$ cat src/rtl/mr_data_return.sv
// ---------------------------------------------------------------------------
// mr_data_return
//
// Memory-read data-return sequencer. On a request from the control unit it
// either performs one memory read (SRC[7]=1) and writes the returned word
// into the selected destination register, or completes immediately as a
// no-op (SRC[7]=0). A read that sees no MEM_ACK within TIMEOUT strobe cycles
// is aborted and reported with ERR alongside ACK. Every output is a flop.
//
// Ports
//   clk       in   sole clock, rising edge
//   rst_n     in   asynchronous active-low reset
//   req       in   read request, sampled only while idle
//   src[15:0] in   control word: [7] memory enable, [1:0] destination
//                  (00 ACC, 01 IDX0, 10 IDX1, 11 PC)
//   addr[15:0]in   resolved read address
//   mem_addr  out  registered address to memory
//   mem_rd    out  read strobe, held until ack or timeout
//   mem_ack   in   one-cycle data-valid from memory
//   mem_data  in   read data, valid with mem_ack
//   wdata     out  write-back data to register file
//   wr_acc/wr_idx0/wr_idx1/wr_pc out  one-hot write enables
//   busy      out  high whenever not idle
//   ack       out  one-cycle completion pulse
//   err       out  one-cycle timeout flag, coincident with ack
// ---------------------------------------------------------------------------
module mr_data_return #(
    parameter int TIMEOUT = 15
) (
    input  logic        clk,
    input  logic        rst_n,
    input  logic        req,
    input  logic [15:0] src,
    input  logic [15:0] addr,
    output logic [15:0] mem_addr,
    output logic        mem_rd,
    input  logic        mem_ack,
    input  logic [15:0] mem_data,
    output logic [15:0] wdata,
    output logic        wr_acc,
    output logic        wr_idx0,
    output logic        wr_idx1,
    output logic        wr_pc,
    output logic        busy,
    output logic        ack,
    output logic        err
);

    typedef enum logic [2:0] {
        S_IDLE,
        S_WAIT,
        S_WB,
        S_NOP,
        S_TERR
    } state_t;

    // Counter value on the last strobe cycle; reaching it without an ack
    // means the strobe has already been high TIMEOUT cycles.
    localparam logic [7:0] LAST_CNT = 8'(TIMEOUT - 1);

    state_t      state;
    state_t      next_state;
    logic [7:0]  cnt;
    logic [7:0]  cnt_next;
    logic [1:0]  dest;
    logic [1:0]  dest_next;
    logic [15:0] mem_addr_next;
    logic [15:0] wdata_next;

    // Only the enable bit and destination field of the control word matter.
    logic unused_src;
    assign unused_src = ^{src[15:8], src[6:2]};

    // State register plus registered outputs. Outputs are decoded from the
    // next state so they line up with the state they describe without any
    // combinational path to the ports.
    always_ff @(posedge clk or negedge rst_n) begin
        if (!rst_n) begin
            state    <= S_IDLE;
            cnt      <= 8'd0;
            dest     <= 2'd0;
            mem_addr <= 16'd0;
            wdata    <= 16'd0;
            mem_rd   <= 1'b0;
            wr_acc   <= 1'b0;
            wr_idx0  <= 1'b0;
            wr_idx1  <= 1'b0;
            wr_pc    <= 1'b0;
            busy     <= 1'b0;
            ack      <= 1'b0;
            err      <= 1'b0;
        end else begin
            state    <= next_state;
            cnt      <= cnt_next;
            dest     <= dest_next;
            mem_addr <= mem_addr_next;
            wdata    <= wdata_next;
            mem_rd   <= (next_state == S_WAIT);
            busy     <= (next_state != S_IDLE);
            ack      <= (next_state == S_WB) || (next_state == S_NOP) ||
                        (next_state == S_TERR);
            err      <= (next_state == S_TERR);
            wr_acc   <= (next_state == S_WB) && (dest_next == 2'b00);
            wr_idx0  <= (next_state == S_WB) && (dest_next == 2'b01);
            wr_idx1  <= (next_state == S_WB) && (dest_next == 2'b10);
            wr_pc    <= (next_state == S_WB) && (dest_next == 2'b11);
        end
    end

    // Next-state logic. Request inputs are looked at only in idle, and
    // mem_ack only while waiting, so anything arriving elsewhere is dropped.
    // In the wait state an ack is tested before the timeout so that an ack
    // on the final strobe cycle still completes normally.
    always_comb begin
        next_state    = state;
        cnt_next      = cnt;
        dest_next     = dest;
        mem_addr_next = mem_addr;
        wdata_next    = wdata;
        case (state)
            S_IDLE: begin
                if (req) begin
                    if (src[7]) begin
                        mem_addr_next = addr;
                        dest_next     = src[1:0];
                        cnt_next      = 8'd0;
                        next_state    = S_WAIT;
                    end else begin
                        next_state = S_NOP;
                    end
                end
            end
            S_WAIT: begin
                if (mem_ack) begin
                    wdata_next = mem_data;
                    next_state = S_WB;
                end else if (cnt == LAST_CNT) begin
                    next_state = S_TERR;
                end else begin
                    cnt_next = cnt + 8'd1;
                end
            end
            S_WB:    next_state = S_IDLE;
            S_NOP:   next_state = S_IDLE;
            S_TERR:  next_state = S_IDLE;
            default: next_state = S_IDLE;
        endcase
    end

endmodule
$ cat config.mk
export PLATFORM = asap7
export DESIGN_NAME = mr_data_return
export DESIGN_NICKNAME = d
export VERILOG_FILES = /design/src/rtl/mr_data_return.sv
export SDC_FILE = /design/constraint.sdc
export NUM_CORES = 1
export LEC_CHECK = 0
export ABC_AREA = 1
export BUFFER_PORTS_ARGS = -buffer_cell BUFx3_ASAP7_75t_R
export CORE_MARGIN = 1.5
export CORE_UTILIZATION = 55
export CORNER = BC
export CTS_CLUSTER_DIAMETER = 25
export DETAILED_ROUTE_END_ITERATION = 12
export GPL_TIMING_DRIVEN = 0
export PLACE_DENSITY = 0.92
export SLEW_MARGIN = 30
export SYNTH_ARGS = -nofsm -noshare
export SYNTH_HDL_FRONTEND = slang
export SYNTH_SLANG_ARGS = --single-unit
$ cat constraint.sdc
# times in ps, capacitances in fF
create_clock -name clk -period 270 [get_ports clk]
set_clock_uncertainty 10 [all_clocks]
set_input_delay 40.5 -clock clk [delete_from_list [all_inputs] [get_ports clk]]
set_output_delay 40.5 -clock clk [all_outputs]
set_load 0.5 [all_outputs]
## Word level (Yosys, flattened, before mapping)

Cells that the tools add are included.

| storage, ports and cells | value |
|---|---|
| bits in registers | 53 |
| output and inout port bits | 40 |
| word-level logic and storage cells | 53 |

| cells by class | value |
|---|---|
| add/subtract/negate cells | 1 |
| equality and inequality tests | 13 |
| muxes and demuxes | 13 |
| reductions and logical operators | 13 |

Operator list:

| kind | count |
|---|---|
| $mux W8 | 4 |
| $pmux W8 S2 | 1 |
| $mux W3 | 3 |
| $add A8 B1 Y8 const B | 1 |
| $eq A8 B4 Y1 const B | 1 |
| $mux W2 | 4 |
| $ne A2 B2 Y1 const B | 4 |
| $eq A3 B1 Y1 const B | 2 |
| $eq A3 B2 Y1 const B | 2 |
| $pmux W3 S2 | 1 |
| $reduce_and A5 Y1 | 1 |
| $eq A2 B2 Y1 const B | 2 |
| $logic_and A1 B1 Y1 | 4 |
| $eq A3 B3 Y1 const B | 1 |
| $logic_not A3 Y1 | 1 |
| $reduce_and A3 Y1 | 1 |
| $reduce_bool A3 Y1 | 1 |
| $eq A2 B1 Y1 const B | 1 |
| $logic_not A2 Y1 | 1 |
| $logic_or A1 B1 Y1 | 2 |
| $reduce_and A2 Y1 | 1 |
| $reduce_bool A2 Y1 | 1 |

## Longest topological paths before layout

Gate-level depths: netlist (run 1).

| logic depth | value |
|---|---|
| depth after elaboration | 7 |
| mapped depth | 8 |

## Worst setup path before layout (run 1)

OpenSTA, ideal clock, no wires.

| timing | value |
|---|---|
| path kind | register to register |
| start point | register state[0] |
| end point | register cnt[1] |
| setup time | 15.1 ps |
| arrival | 160.0 ps |
| required time | 244.9 ps |
| path slack | 84.9 ps |
| stages on the path, launching flop included | 7 |
| path through | DFFASRHQNx1 > NAND2x2 > NOR2x2 > BUFx6f > AOI21x1 > NOR2x2 > OAI21x1 |

| between the ends | value |
|---|---|
| longest elaborated chain between the ends | 3 |
| elaborated cells between the ends (all ways) | 9 |

RTL lines:

| what | RTL line | source |
|---|---|---|
| start: declaration | 61 | `state_t state;` |
| start signal: assignment | 93 | `state <= next_state;` |
| $eq A3 B1 Y1 / $logic_not A3 Y1 (equally long branches) | 120 | `case (state)` |
| $ne A2 B2 Y1 (no line) / $reduce_bool A2 Y1 (equally long branches) | - |  |
| $reduce_and A5 Y1 (no line) | - |  |
| end signal: assignment | 94 | `cnt <= cnt_next;` |
| end: declaration | 63 | `logic [7:0] cnt;` |

Several ways; a longest one is shown, not always the timed one.
A chain may end at the register's enable or synchronous reset.

==> run_results.csv, run 1 <==
group,metric,value,unit
logic_synthesis,synthTopCellsByArea,"DFFASRHQNx1_ASAP7_75t_R, AO21x1_ASAP7_75t_R, AND3x1_ASAP7_75t_R",
sta,worstMarginPinSlew,124.0,ps
pwr,p_int,0.0007641,W
logic_synthesis,synth-compound-area-share,0.1573,
route,route.final.wire_length,754,um
pwr,sequential_group_share_of_total_power,0.395,
grt,grt_pass1_vias,2623,
hold_path,whs_path_depth,3,
placed_design,place.detailed.hpwl,595.4,um
worst_setup_path,worstSetupEndpointType,"flip-flop",
logic_synthesis,synth_cells,263,
finish,regArea,19.71,um^2
worst_setup_path,dominant_cell_type_by_count_on_the_critical_path,"NAND2x2_ASAP7_75t_R",
worst_setup_path,startpoint_type,"flip-flop",
sta,finalCritPeriodShare,0.7451,
logic_synthesis,synth.largest_area_cell,"DFFASRHQNx1_ASAP7_75t_R",
logic_synthesis,ys_seq_elements,52,
logic_synthesis,post_synth_instance_area,37.18,um^2
logic_synthesis,dominantRegCellSynth,"DFFASRHQNx1_ASAP7_75t_R",
hold_path,hold_path.startpoint,"mem_data[10]",
pwr,power.clock.fraction,0.117,
die,fp.dieArea,125.9,um^2
cts,htree_num_levels,2,
finish,syn2layout_area_growth,30.67,%
grt,grt_util_all_layers,0.07430,
logic_synthesis,yosys.area_share.xor_xnor,0.004314,
logic_synthesis,yosys.cell_count.top_type,"INVx1_ASAP7_75t_R",
worst_setup_path,critPathMaxStageDelay,54,ps
die,placement_rows,30,
worst_setup_path,worst_setup_path_startpoint,"err",
sta,final-setup-viol-count,0,
hold_path,worst_hold_path_type,"in2reg",
status,outcome,"finished, final reports clean",
route,detailedRoute.firstIterationViolations,77,
logic_synthesis,combinational_family_with_the_most_area_after_synthesis,"simple AND/OR/NAND/NOR gates",
cts,cts_root_buf,"BUFx2_ASAP7_75t_R",
die,dieHeight,11.22,um
cts,numCtsBuffers,5,
sta,clock.fmax,4971,MHz
logic_synthesis,synth.avg_cell_area,0.1414,um^2
pwr,max-vdd-ir-drop,0.006112,V
die,die_x_extent,11.22,um
route,avgViaCountPerCell,5.885,
grt,grt_start_max_net_pins,53,
worst_setup_path,setup_crit_path_kind,"reg2reg",
worst_setup_path,path_cells,"NAND2x2 -> NOR2x2 -> NAND2x2 -> NAND2x2 -> INVx2 -> NAND2x2 -> OAI21x1",
flow_run,max_cap_viol_count,0,
finish,antenna_cells_inserted,0,
sta,timing.max_slew.rel_slack,0.6125,
worst_setup_path,regToRegEndpoint,"cnt[3]",
logic_synthesis,synth_simple_gate_area_frac,0.2149,
route,num_vias,2701,
die,effective_utilization_at_floorplan,0.5592,
cts,cts_sinks,52,
route,ant_nets,0,
worst_setup_path,cpMaxStageDelayCell,"DFFASRHQNx1_ASAP7_75t_R",
pwr,total_switching_power,0.0004376,W
placed_design,dpl_worst_slack,74.02,ps
pwr,powerDensity,24740,mW/mm^2
die,floorplan.io_pins,92,
logic_synthesis,async_reset_ff_frac,1.000,
route,drt-m2-wl,252,um
sta,post_route_minimum_period,201.2,ps
sta,setup_slack,68.82,ps
hold_path,worst_hold_path.endpoint,"wdata[10]",
cts,cts_max_path_buffers,2,
worst_setup_path,worst-endpoint-required,288,ps
placed_design,place.port_buffers,76,
finish,fill_cells,324,
pwr,power_switching_share,0.3642,
pwr,power.leakage,22.55,nW
sta,timing_max_transition_violations_final,0,
cts,cts_tree,"done",
cts,clkSlewWorstSetupHoldPaths,34,ps
cts,worstSkewPairLatency,42,ps
route,routedWlPerCell,1.643,um
route,total_m3_wirelength_after_detailed_routing,368,um
logic_synthesis,synth_fa_ha_area_frac,0,
grt,grt-ovfl-total,0,
sta,report.final.hold_viol_count,0,
worst_setup_path,r2r_cells,7,
logic_synthesis,post_synth_num_cell_types,21,
sta,setup_repair_after_global_routing_missed_its_margin,"no",
worst_setup_path,timing.rr.start,"err",
logic_synthesis,synth_top_area_share,0.5302,
logic_synthesis,yosysSeqAreaShare,0.5302,
pwr,p_comb_frac,0.488,
grt,grt_pass1_wl,1.206,mm
route,m4_length,85,um
finish,total_area_of_multi_input_combinational_cells,14.00,um^2
sta,final.setup.tns,0,ps
route,detail_route.drc_violations,0,
logic_synthesis,warning_count_from_the_yosys_run,1,
worst_setup_path,path_max_fanout,10,
worst_setup_path,ff2ff_setup_slack,69,ps
logic_synthesis,synth.cells.most_frequent,"INVx1_ASAP7_75t_R, DFFASRHQNx1_ASAP7_75t_R, AO21x1_ASAP7_75t_R",
finish,post_route_cells_drive_above_1_share,0.2882,
placed_design,place.gp.congestion,0.5115,
route,drt_pre_antenna_iters,3,
finish,nNetsFinal,450,
worst_setup_path,worstPathArrival,219,ps
die,floorplan.core_area,66.48,um^2
## power by group through the flow
stage | registers, W | logic (W) | clock network [W]
3_3_place_gp | 0.000482 | 0.000581 | 0
5_1_grt | 0.000481 | 0.000616 | 0.000151
6_report | 0.000475 | 0.000586 | 0.000141
3_5_place_dp | 0.000485 | 0.000586 | 0
2_1_floorplan | 0.000480 | 0.000370 | 0
4_1_cts | 0.000475 | 0.000590 | 0.000142
## cells by family (layout without fill, tap and decap cells)
family          after synthesis  count (layout)
other cells                   1              52
flops                        52              52
compound gates               60              60
simple gates                 82              82
buf+inv                      67             152
xor+xnor                      1               1
## repair_timing
item | CTS | global route
hold buffers | 0 | 1
endpoints found under the hold margin | 0 | 5
setup buffers | 0 | 0
resized for setup | 0 | 0
## metal layers
metal	track usage	up-vias	part of all wire
M1	-	1036	-
M2	0.1574	1420	0.33
M3	0.1521	199	0.49
M4	0.02473	46	0.11
M5	0.02888	0	0.062
M6	0	0	0
M7	0	-	0
## sequential cells by signal (all words and copies together), names as in the netlist
| name | count |
|---|---|
| busy | 1 |
| wdata | 16 |
| cnt | 8 |
| dest | 2 |
| wr_pc | 1 |
| err | 1 |
| ack | 1 |
| state | 2 |
| wr_acc | 1 |
| mem_addr | 16 |
| wr_idx1 | 1 |
| mem_rd | 1 |
| wr_idx0 | 1 |
## worst max path at each step
stage / to / depth (start not counted)
2_1_floorplan: cnt[1] / 6
6_report: cnt[3] / 7
3_3_place_gp: cnt[0] / 6
3_5_place_dp: cnt[0] / 6
4_1_cts: cnt[3] / 7
5_1_grt: cnt[3] / 7
## critical path: cells and delay by family (launching register included)
family / cells / cell delay [ps]
AOI/OAI and AO/OA: 1 / 13
and+or+nand+nor: 5 / 93
DFF: 1 / 54
buffers and inverters: 1 / 13
## layout by cell type (no fill, tap or decap), types with 2 or more instances in the layout
| master | Yosys | layout |
|---|---|---|
| OR2x2_ASAP7_75t_R | 2 | 2 |
| AOI21x1_ASAP7_75t_R | 3 | 3 |
| NOR3x1_ASAP7_75t_R | 2 | 2 |
| NAND2x1_ASAP7_75t_R | 16 | 16 |
| BUFx2_ASAP7_75t_R | 9 | 16 |
| NOR2x1_ASAP7_75t_R | 14 | 14 |
| AND3x1_ASAP7_75t_R | 33 | 33 |
| DFFASRHQNx1_ASAP7_75t_R | 52 | 52 |
| OAI21x1_ASAP7_75t_R | 17 | 17 |
| INVx1_ASAP7_75t_R | 54 | 54 |
| INVx2_ASAP7_75t_R | 2 | 2 |
| BUFx3_ASAP7_75t_R | 0 | 76 |
| AO21x1_ASAP7_75t_R | 39 | 39 |
| TIEHIx1_ASAP7_75t_R | 1 | 52 |
| AND2x2_ASAP7_75t_R | 3 | 3 |
| NOR2x2_ASAP7_75t_R | 4 | 4 |
| NAND2x2_ASAP7_75t_R | 6 | 6 |
| BUFx6f_ASAP7_75t_R | 2 | 2 |
## per-stage QoR
step                total power, W  utilization  instances  cell area, um^2  hold WS [ps]
global placement          0.001063       0.7191        450            47.81         37.88
finish                    0.001202       0.7307        459            48.58         5.153
CTS                       0.001207       0.7296        458            48.51         1.362
floorplan                0.0008495            -        314            39.41         13.60
detailed placement        0.001071       0.7191        450            47.81         37.85
global route              0.001248       0.7307        459            48.58         2.491
## area by class of cell
| cell class | count | share of cell area |
|---|---|---|
| Buffer | 11 | 0.01951 |
| Clock buffer | 7 | 0.01261 |
| Clock inverter | 1 | 0.001801 |
| Inverter | 56 | 0.05102 |
| Multi-Input combinational cell | 143 | 0.2881 |
| Sequential cell | 52 | 0.4058 |
| Tap cell | 60 | 0.03601 |
| Tie cell | 52 | 0.04682 |
| Timing Repair Buffer | 77 | 0.1384 |
Note: power is estimated with default switching activity, not from simulation.
==> inputs of run 2 (changes only) <==
Settings changed: CORE_UTILIZATION 55 to 52, PLACE_DENSITY 0.92 to 0.88.
Clock period 270 ps to 200 ps, I/O delays scaled along.
==> run 2 against run 1 <==
  * Routed wire length grew 8.2%
  * Critical path type unchanged
  * Register-to-register slack lost 62 ps
  * Largest cell class unchanged
  * Largest power group unchanged
  * Highest routed layer unchanged
  * Count of clock-buffer cells in the layout is the same
  * Clock power grew 40%
  * Critical endpoint is now cnt[7]
  * Total power grew 40%
==> run_results.csv, run 2 (synthesized netlist as in run 1, its figures left out) <==
group,metric,value,unit
status,outcome,"finished, final reports clean",
finish,nNetsFinal,488,
cts,numCtsBuffers,5,
pwr,sequential_group_share_of_total_power,0.380,
cts,cts_root_buf,"BUFx2_ASAP7_75t_R",
cts,clkSlewWorstSetupHoldPaths,32,ps
worst_setup_path,worstSetupEndpointType,"flip-flop",
pwr,power_switching_share,0.3585,
sta,finalCritPeriodShare,0.9660,
finish,post_route_cells_drive_above_1_share,0.3501,
cts,htree_num_levels,2,
pwr,p_comb_frac,0.502,
placed_design,placement.cell_area,47.81,um^2
worst_setup_path,path_max_fanout,6,
worst_setup_path,worst-endpoint-required,218,ps
grt,grt_pass1_wl,1.340,mm
die,die_x_extent,11.46,um
hold_path,worst_hold_path_type,"in2reg",
finish,regArea,19.71,um^2
pwr,p_int,0.001077,W
route,avgViaCountPerCell,5.805,
finish,syn2layout_area_growth,38.71,%
pwr,max-vdd-ir-drop,0.007323,V
sta,whs,3.910,ps
placed_design,dpl_worst_slack,2.142,ps
route,num_vias,2885,
sta,final-setup-viol-count,0,
sta,worstMarginPinSlew,120.4,ps
flow_run,max_cap_viol_count,0,
route,routedWlPerCell,1.642,um
sta,report.final.hold_viol_count,0,
finish,final_cells,497,
sta,timing.max_slew.rel_slack,0.6238,
sta,setup_slack,6.794,ps
finish,mostFrequentLayoutCell,"BUFx3_ASAP7_75t_R",
die,floorplan.io_pins,92,
die,fp.dieArea,131.2,um^2
worst_setup_path,setup_crit_path_kind,"reg2reg",
pwr,power.leakage,24.54,nW
sta,clock.fmax,5176,MHz
placed_design,place.port_buffers,76,
route,ant_nets,0,
route,detailedRoute.firstIterationViolations,109,
cts,cts_tree,"done",
grt,grt_util_all_layers,0.07659,
grt,grt_pass1_vias,2808,
cts,worstSkewPairLatency,42,ps
die,placement_rows,30,
cts,post_cts_resized,0,
worst_setup_path,worstPathArrival,211,ps
pwr,total_switching_power,0.0006020,W
placed_design,place.gp.congestion,0.5036,
finish,fill_cells,327,
finish,total_area_of_multi_input_combinational_cells,14.00,um^2
pwr,powerDensity,32560,mW/mm^2
placed_design,place.detailed.hpwl,579.9,um
grt,grt_start_max_net_pins,53,
placed_design,place_inst,450,
finish,largestRegisters,"mem_addr (16), wdata (16), cnt (8)",
cts,cts_max_path_buffers,2,
die,floorplan.core_area,68.23,um^2
route,route.final.wire_length,816,um
die,dieHeight,11.46,um
sta,timing_max_transition_violations_final,0,
finish,final_non_filler_cell_area,51.57,um^2
finish,antenna_cells_inserted,0,
worst_setup_path,startpoint_type,"flip-flop",
route,detail_route.drc_violations,0,
cts,cts_sinks,52,
pwr,power.clock.fraction,0.117,
route,drt_pre_antenna_iters,4,
sta,post_route_minimum_period,193.2,ps
die,effective_utilization_at_floorplan,0.5449,
grt,grt-ovfl-total,0,
finish,most_frequent_cells_in_the_layout,"BUFx3_ASAP7_75t_R, INVx1_ASAP7_75t_R, DFFASRHQNx1_ASAP7_75t_R, TIEHIx1_ASAP7_75t_R, BUFx2_ASAP7_75t_R",
==> run 2: changes by cell type in the layout (fill, tap and decap cells not counted), sizes merged <==
| cell | delta |
|---|---|
| BUF | +38 |
==> run 2: power by group through the flow <==
stage	logic [W]	registers, W	clock network (W)
after floorplan	0.000499	0.000647	0
after global placement	0.000784	0.000651	0
after detailed placement	0.000791	0.000655	0
after CTS	0.000816	0.000641	0.000200
after global routing	0.000885	0.000647	0.000209
final	0.000843	0.000639	0.000197
==> run 2: timing repair <==
item	CTS	global route
setup endpoints to repair	4	8
hold buffers	34	1
setup buffers	1	3
pin swaps	0	2
hold endpoints to repair	85	2
==> run 2: final cells by class <==
| type | instances | share of cell area |
|---|---|---|
| buffer | 11 | 0.01838 |
| clock buffer | 7 | 0.01301 |
| clock inverter | 1 | 0.001414 |
| inverter | 56 | 0.04806 |
| multi-input combinational | 143 | 0.2714 |
| sequential | 52 | 0.3822 |
| tap | 60 | 0.03393 |
| tie | 52 | 0.04411 |
| timing repair buffer | 115 | 0.1874 |
==> run 2: worst paths after layout <==
check	start	endpoint	slack [ps]	depth (start not counted)
hold / removal	src[1]	wr_idx1	4	4
min in group asynchronous	rst_n	mem_addr[2]	10	3
hold reg to reg	mem_addr[8]	mem_addr[8]	39	2
setup / recovery	cnt[0]	cnt[7]	7	7
max in group asynchronous	rst_n	err	135	3
setup reg to reg	cnt[0]	cnt[7]	7	7
==> run 2: worst max-delay path, stage by stage (launching register included) <==
cell and delay [ps]:
DFFASRHQNx1_ASAP7_75t_R 58, INVx1_ASAP7_75t_R 25, NOR2x1_ASAP7_75t_R 12, NAND2x1_ASAP7_75t_R 10, OAI21x1_ASAP7_75t_R 13, NAND2x1_ASAP7_75t_R 18
NAND2x2_ASAP7_75t_R 18, OAI21x1_ASAP7_75t_R 13
==> run 2: stage by stage <==
stage / utilization / power, W / TNS [ps]
detailed placement: 0.7006 / 0.001446 / 0
finish: 0.7558 / 0.001679 / 0
floorplan: - / 0.001147 / 0
global placement: 0.7006 / 0.001435 / 0
global route: 0.7558 / 0.001741 / -0.5468
CTS: 0.7491 / 0.001658 / 0
==> run 2: per-layer routing <==
| metal | GRT usage | vias up | wire length (um) |
|---|---|---|---|
| M1 | - | 1112 | - |
| M2 | 0.1614 | 1510 | 259 |
| M3 | 0.1601 | 207 | 421 |
| M4 | 0.01853 | 56 | 81 |
| M5 | 0.03329 | 0 | 54 |
| M6 | 0 | 0 | 0 |
| M7 | 0 | - | 0 |
==> inputs of run 3 (changes only) <==
Settings changed: CORE_UTILIZATION 52 to 25, CTS_BUF_LIST from default to BUFx4_ASAP7_75t_R BUFx8_ASAP7_75t_R, PLACE_DENSITY 0.88 to 0.53, SETUP_SLACK_MARGIN from default to 15.0.
==> run 3 against run 2 <==
  * Clock power decreased by 7%
  * Hold slack got worse by 2.6 ps
  * Sequential power decreased by 1%
  * Die area increased by 76%
  * Register-to-register slack improved by 14 ps
  * Worst setup slack improved by 14 ps
  * Total power increased by 0.77%
  * Critical path type unchanged
  * Via count decreased by 1.6%
  * Sequential cell count unchanged
  * Final area increased by 3.6%
  * Largest power group unchanged
==> run_results.csv, run 3 (synthesized netlist as in run 1, its figures left out) <==
group,metric,value,unit
pwr,max-vdd-ir-drop,0.006529,V
cts,clkSlewWorstSetupHoldPaths,20,ps
die,floorplan.core_area,144.3,um^2
route,detail_route.drc_violations,0,
worst_setup_path,dominant_cell_type_by_count_on_the_critical_path,"OAI21x1_ASAP7_75t_R",
grt,grt_pass1_wl,1.316,mm
worst_setup_path,worst-endpoint-required,221,ps
route,avgViaCountPerCell,5.299,
placed_design,place.detailed.hpwl,600.8,um
route,m4_length,76,um
cts,cts_root_buf,"BUFx4_ASAP7_75t_R",
sta,final-setup-viol-count,0,
finish,final_non_filler_cell_area,53.41,um^2
worst_setup_path,r2r_cells,7,
worst_setup_path,path_cells,"NAND2x2 -> NOR2x2 -> BUFx6f -> AOI21x1 -> BUFx3 -> OAI21x1 -> OAI21x1",
hold_path,worst_hold_path_type,"in2reg",
pwr,p_int,0.001091,W
worst_setup_path,startpoint_type,"flip-flop",
pwr,sequential_group_share_of_total_power,0.373,
sta,finalCritPeriodShare,0.8976,
pwr,power.leakage,26.01,nW
route,total_m3_wirelength_after_detailed_routing,374,um
status,outcome,"finished, final reports clean",
grt,grt-ovfl-total,0,
grt,grt_pass1_vias,2632,
sta,report.final.hold_viol_count,0,
worst_setup_path,ff2ff_setup_slack,20,ps
worst_setup_path,cpMaxStageDelayCell,"DFFASRHQNx1_ASAP7_75t_R",
die,placement_rows,44,
flow_run,max_cap_viol_count,0,
grt,grt_start_max_net_pins,53,
hold_path,whs_path_depth,4,
finish,nNetsFinal,501,
cts,htree_num_levels,2,
route,drt-m2-wl,339,um
pwr,total_switching_power,0.0006010,W
worst_setup_path,setup_crit_path_kind,"reg2reg",
cts,cts_max_path_buffers,2,
die,effective_utilization_at_floorplan,0.2576,
sta,post_route_minimum_period,179.5,ps
worst_setup_path,path_max_fanout,5,
cts,worstSkewPairLatency,44,ps
sta,timing_max_transition_violations_final,0,
finish,post_route_cells_drive_above_1_share,0.3683,
finish,finish.utilization,0.3700,
die,dieHeight,15.19,um
finish,syn2layout_area_growth,43.65,%
sta,timing.max_slew.rel_slack,0.6220,
pwr,p_comb_frac,0.519,
sta,setup_repair_after_global_routing_missed_its_margin,"no",
worst_setup_path,timing.rr.start,"err",
cts,cts_tree,"done",
placed_design,placement.cell_area,48.62,um^2
sta,clock.fmax,5570,MHz
worst_setup_path,worstPathArrival,200,ps
route,ant_nets,0,
hold_path,hold_path.startpoint,"src[1]",
worst_setup_path,critPathMaxStageDelay,51,ps
pwr,power.clock.fraction,0.108,
die,fp.dieArea,230.9,um^2
cts,cts_sinks,52,
finish,mostFrequentLayoutCell,"BUFx3_ASAP7_75t_R",
route,route.final.wire_length,824,um
pwr,power_switching_share,0.3551,
route,num_vias,2840,
hold_path,worst_hold_path.endpoint,"wr_idx1",
route,drt_pre_antenna_iters,4,
die,die_x_extent,15.19,um
finish,most_frequent_cells_in_the_layout,"BUFx3_ASAP7_75t_R, INVx1_ASAP7_75t_R, DFFASRHQNx1_ASAP7_75t_R, TIEHIx1_ASAP7_75t_R, BUFx2_ASAP7_75t_R",
finish,antenna_cells_inserted,0,
sta,worstMarginPinSlew,121.0,ps
placed_design,place.gp.congestion,0.5252,
worst_setup_path,worstSetupEndpointType,"flip-flop",
route,detailedRoute.firstIterationViolations,53,
sta,final.setup.tns,0,ps
cts,numCtsBuffers,5,
pwr,powerDensity,31690,mW/mm^2
die,floorplan.io_pins,92,
finish,largestRegisters,"mem_addr (16), wdata (16), cnt (8)",
placed_design,place.port_buffers,76,
worst_setup_path,regToRegEndpoint,"cnt[7]",
pwr,total_power,0.001692,W
route,routedWlPerCell,1.537,um
grt,grt_util_all_layers,0.04409,
[run 3: what timing repair did]
| action | CTS | global route |
|---|---|---|
| setup endpoints to repair | 14 | 17 |
| endpoints found under the hold margin | 85 | 0 |
| hold buffers | 34 | 0 |
| resized for setup | 0 | 2 |
| setup buffers | 7 | 11 |
| pin swaps | 3 | 3 |
[run 3: per-layer routing]
metal | up-vias | GRT usage
M5 | 2 | 0.01435
M6 | 0 | 0
M7 | - | 0
M3 | 151 | 0.08164
M1 | 1136 | -
M4 | 40 | 0.01796
M2 | 1511 | 0.1019
[run 3: critical path, delay by kind of cell, from the launching register on]
family / cells / cell delay (ps)
and+or+nand+nor: 2 / 38
buffers and inverters: 2 / 37
DFF: 1 / 51
AOI/OAI and AO/OA: 3 / 28
[run 3: stage by stage]
stage | cells | hold WS [ps] | worst slack [ps]
2_1_floorplan | 314 | 3.097 | 17.27
3_3_place_gp | 478 | 37.94 | 5.554
3_5_place_dp | 478 | 37.90 | 3.504
4_1_cts | 525 | 0.5246 | 17.06
5_1_grt | 536 | 0.8001 | 15.27
6_report | 536 | 1.271 | 20.47
[run 3: worst max path at each step]
stage / cells past startpoint / slack (ps) / end / start
final: 7 / 20 / cnt[7] / err
after global routing: 6 / 15 / cnt[2] / cnt[4]
after CTS: 7 / 17 / cnt[4] / err
after detailed placement: 7 / 4 / cnt[2] / err
after global placement: 7 / 6 / cnt[2] / err
after floorplan: 6 / 17 / cnt[1] / state[0]
[run 3: area by class of cell]
class / count / area [um^2]
Multi-Input combinational cell: 143 / 14.00
Clock inverter: 1 / 0.07290
Inverter: 56 / 2.493
Clock buffer: 5 / 0.5103
Tap cell: 88 / 2.566
Fill cell: 722 / 90.94
Tie cell: 52 / 2.274
Sequential cell: 52 / 19.71
Buffer: 11 / 0.9623
Timing Repair Buffer: 128 / 10.82
[run 3: power by group through the flow]
stage,Clock [W],Combinational [W],Sequential [W]
5_1_grt,0.000201,0.000927,0.000639
6_report,0.000183,0.000877,0.000632
2_1_floorplan,0,0.000499,0.000648
3_5_place_dp,0,0.000797,0.000653
3_3_place_gp,0,0.000795,0.000652
4_1_cts,0.000190,0.000865,0.000634
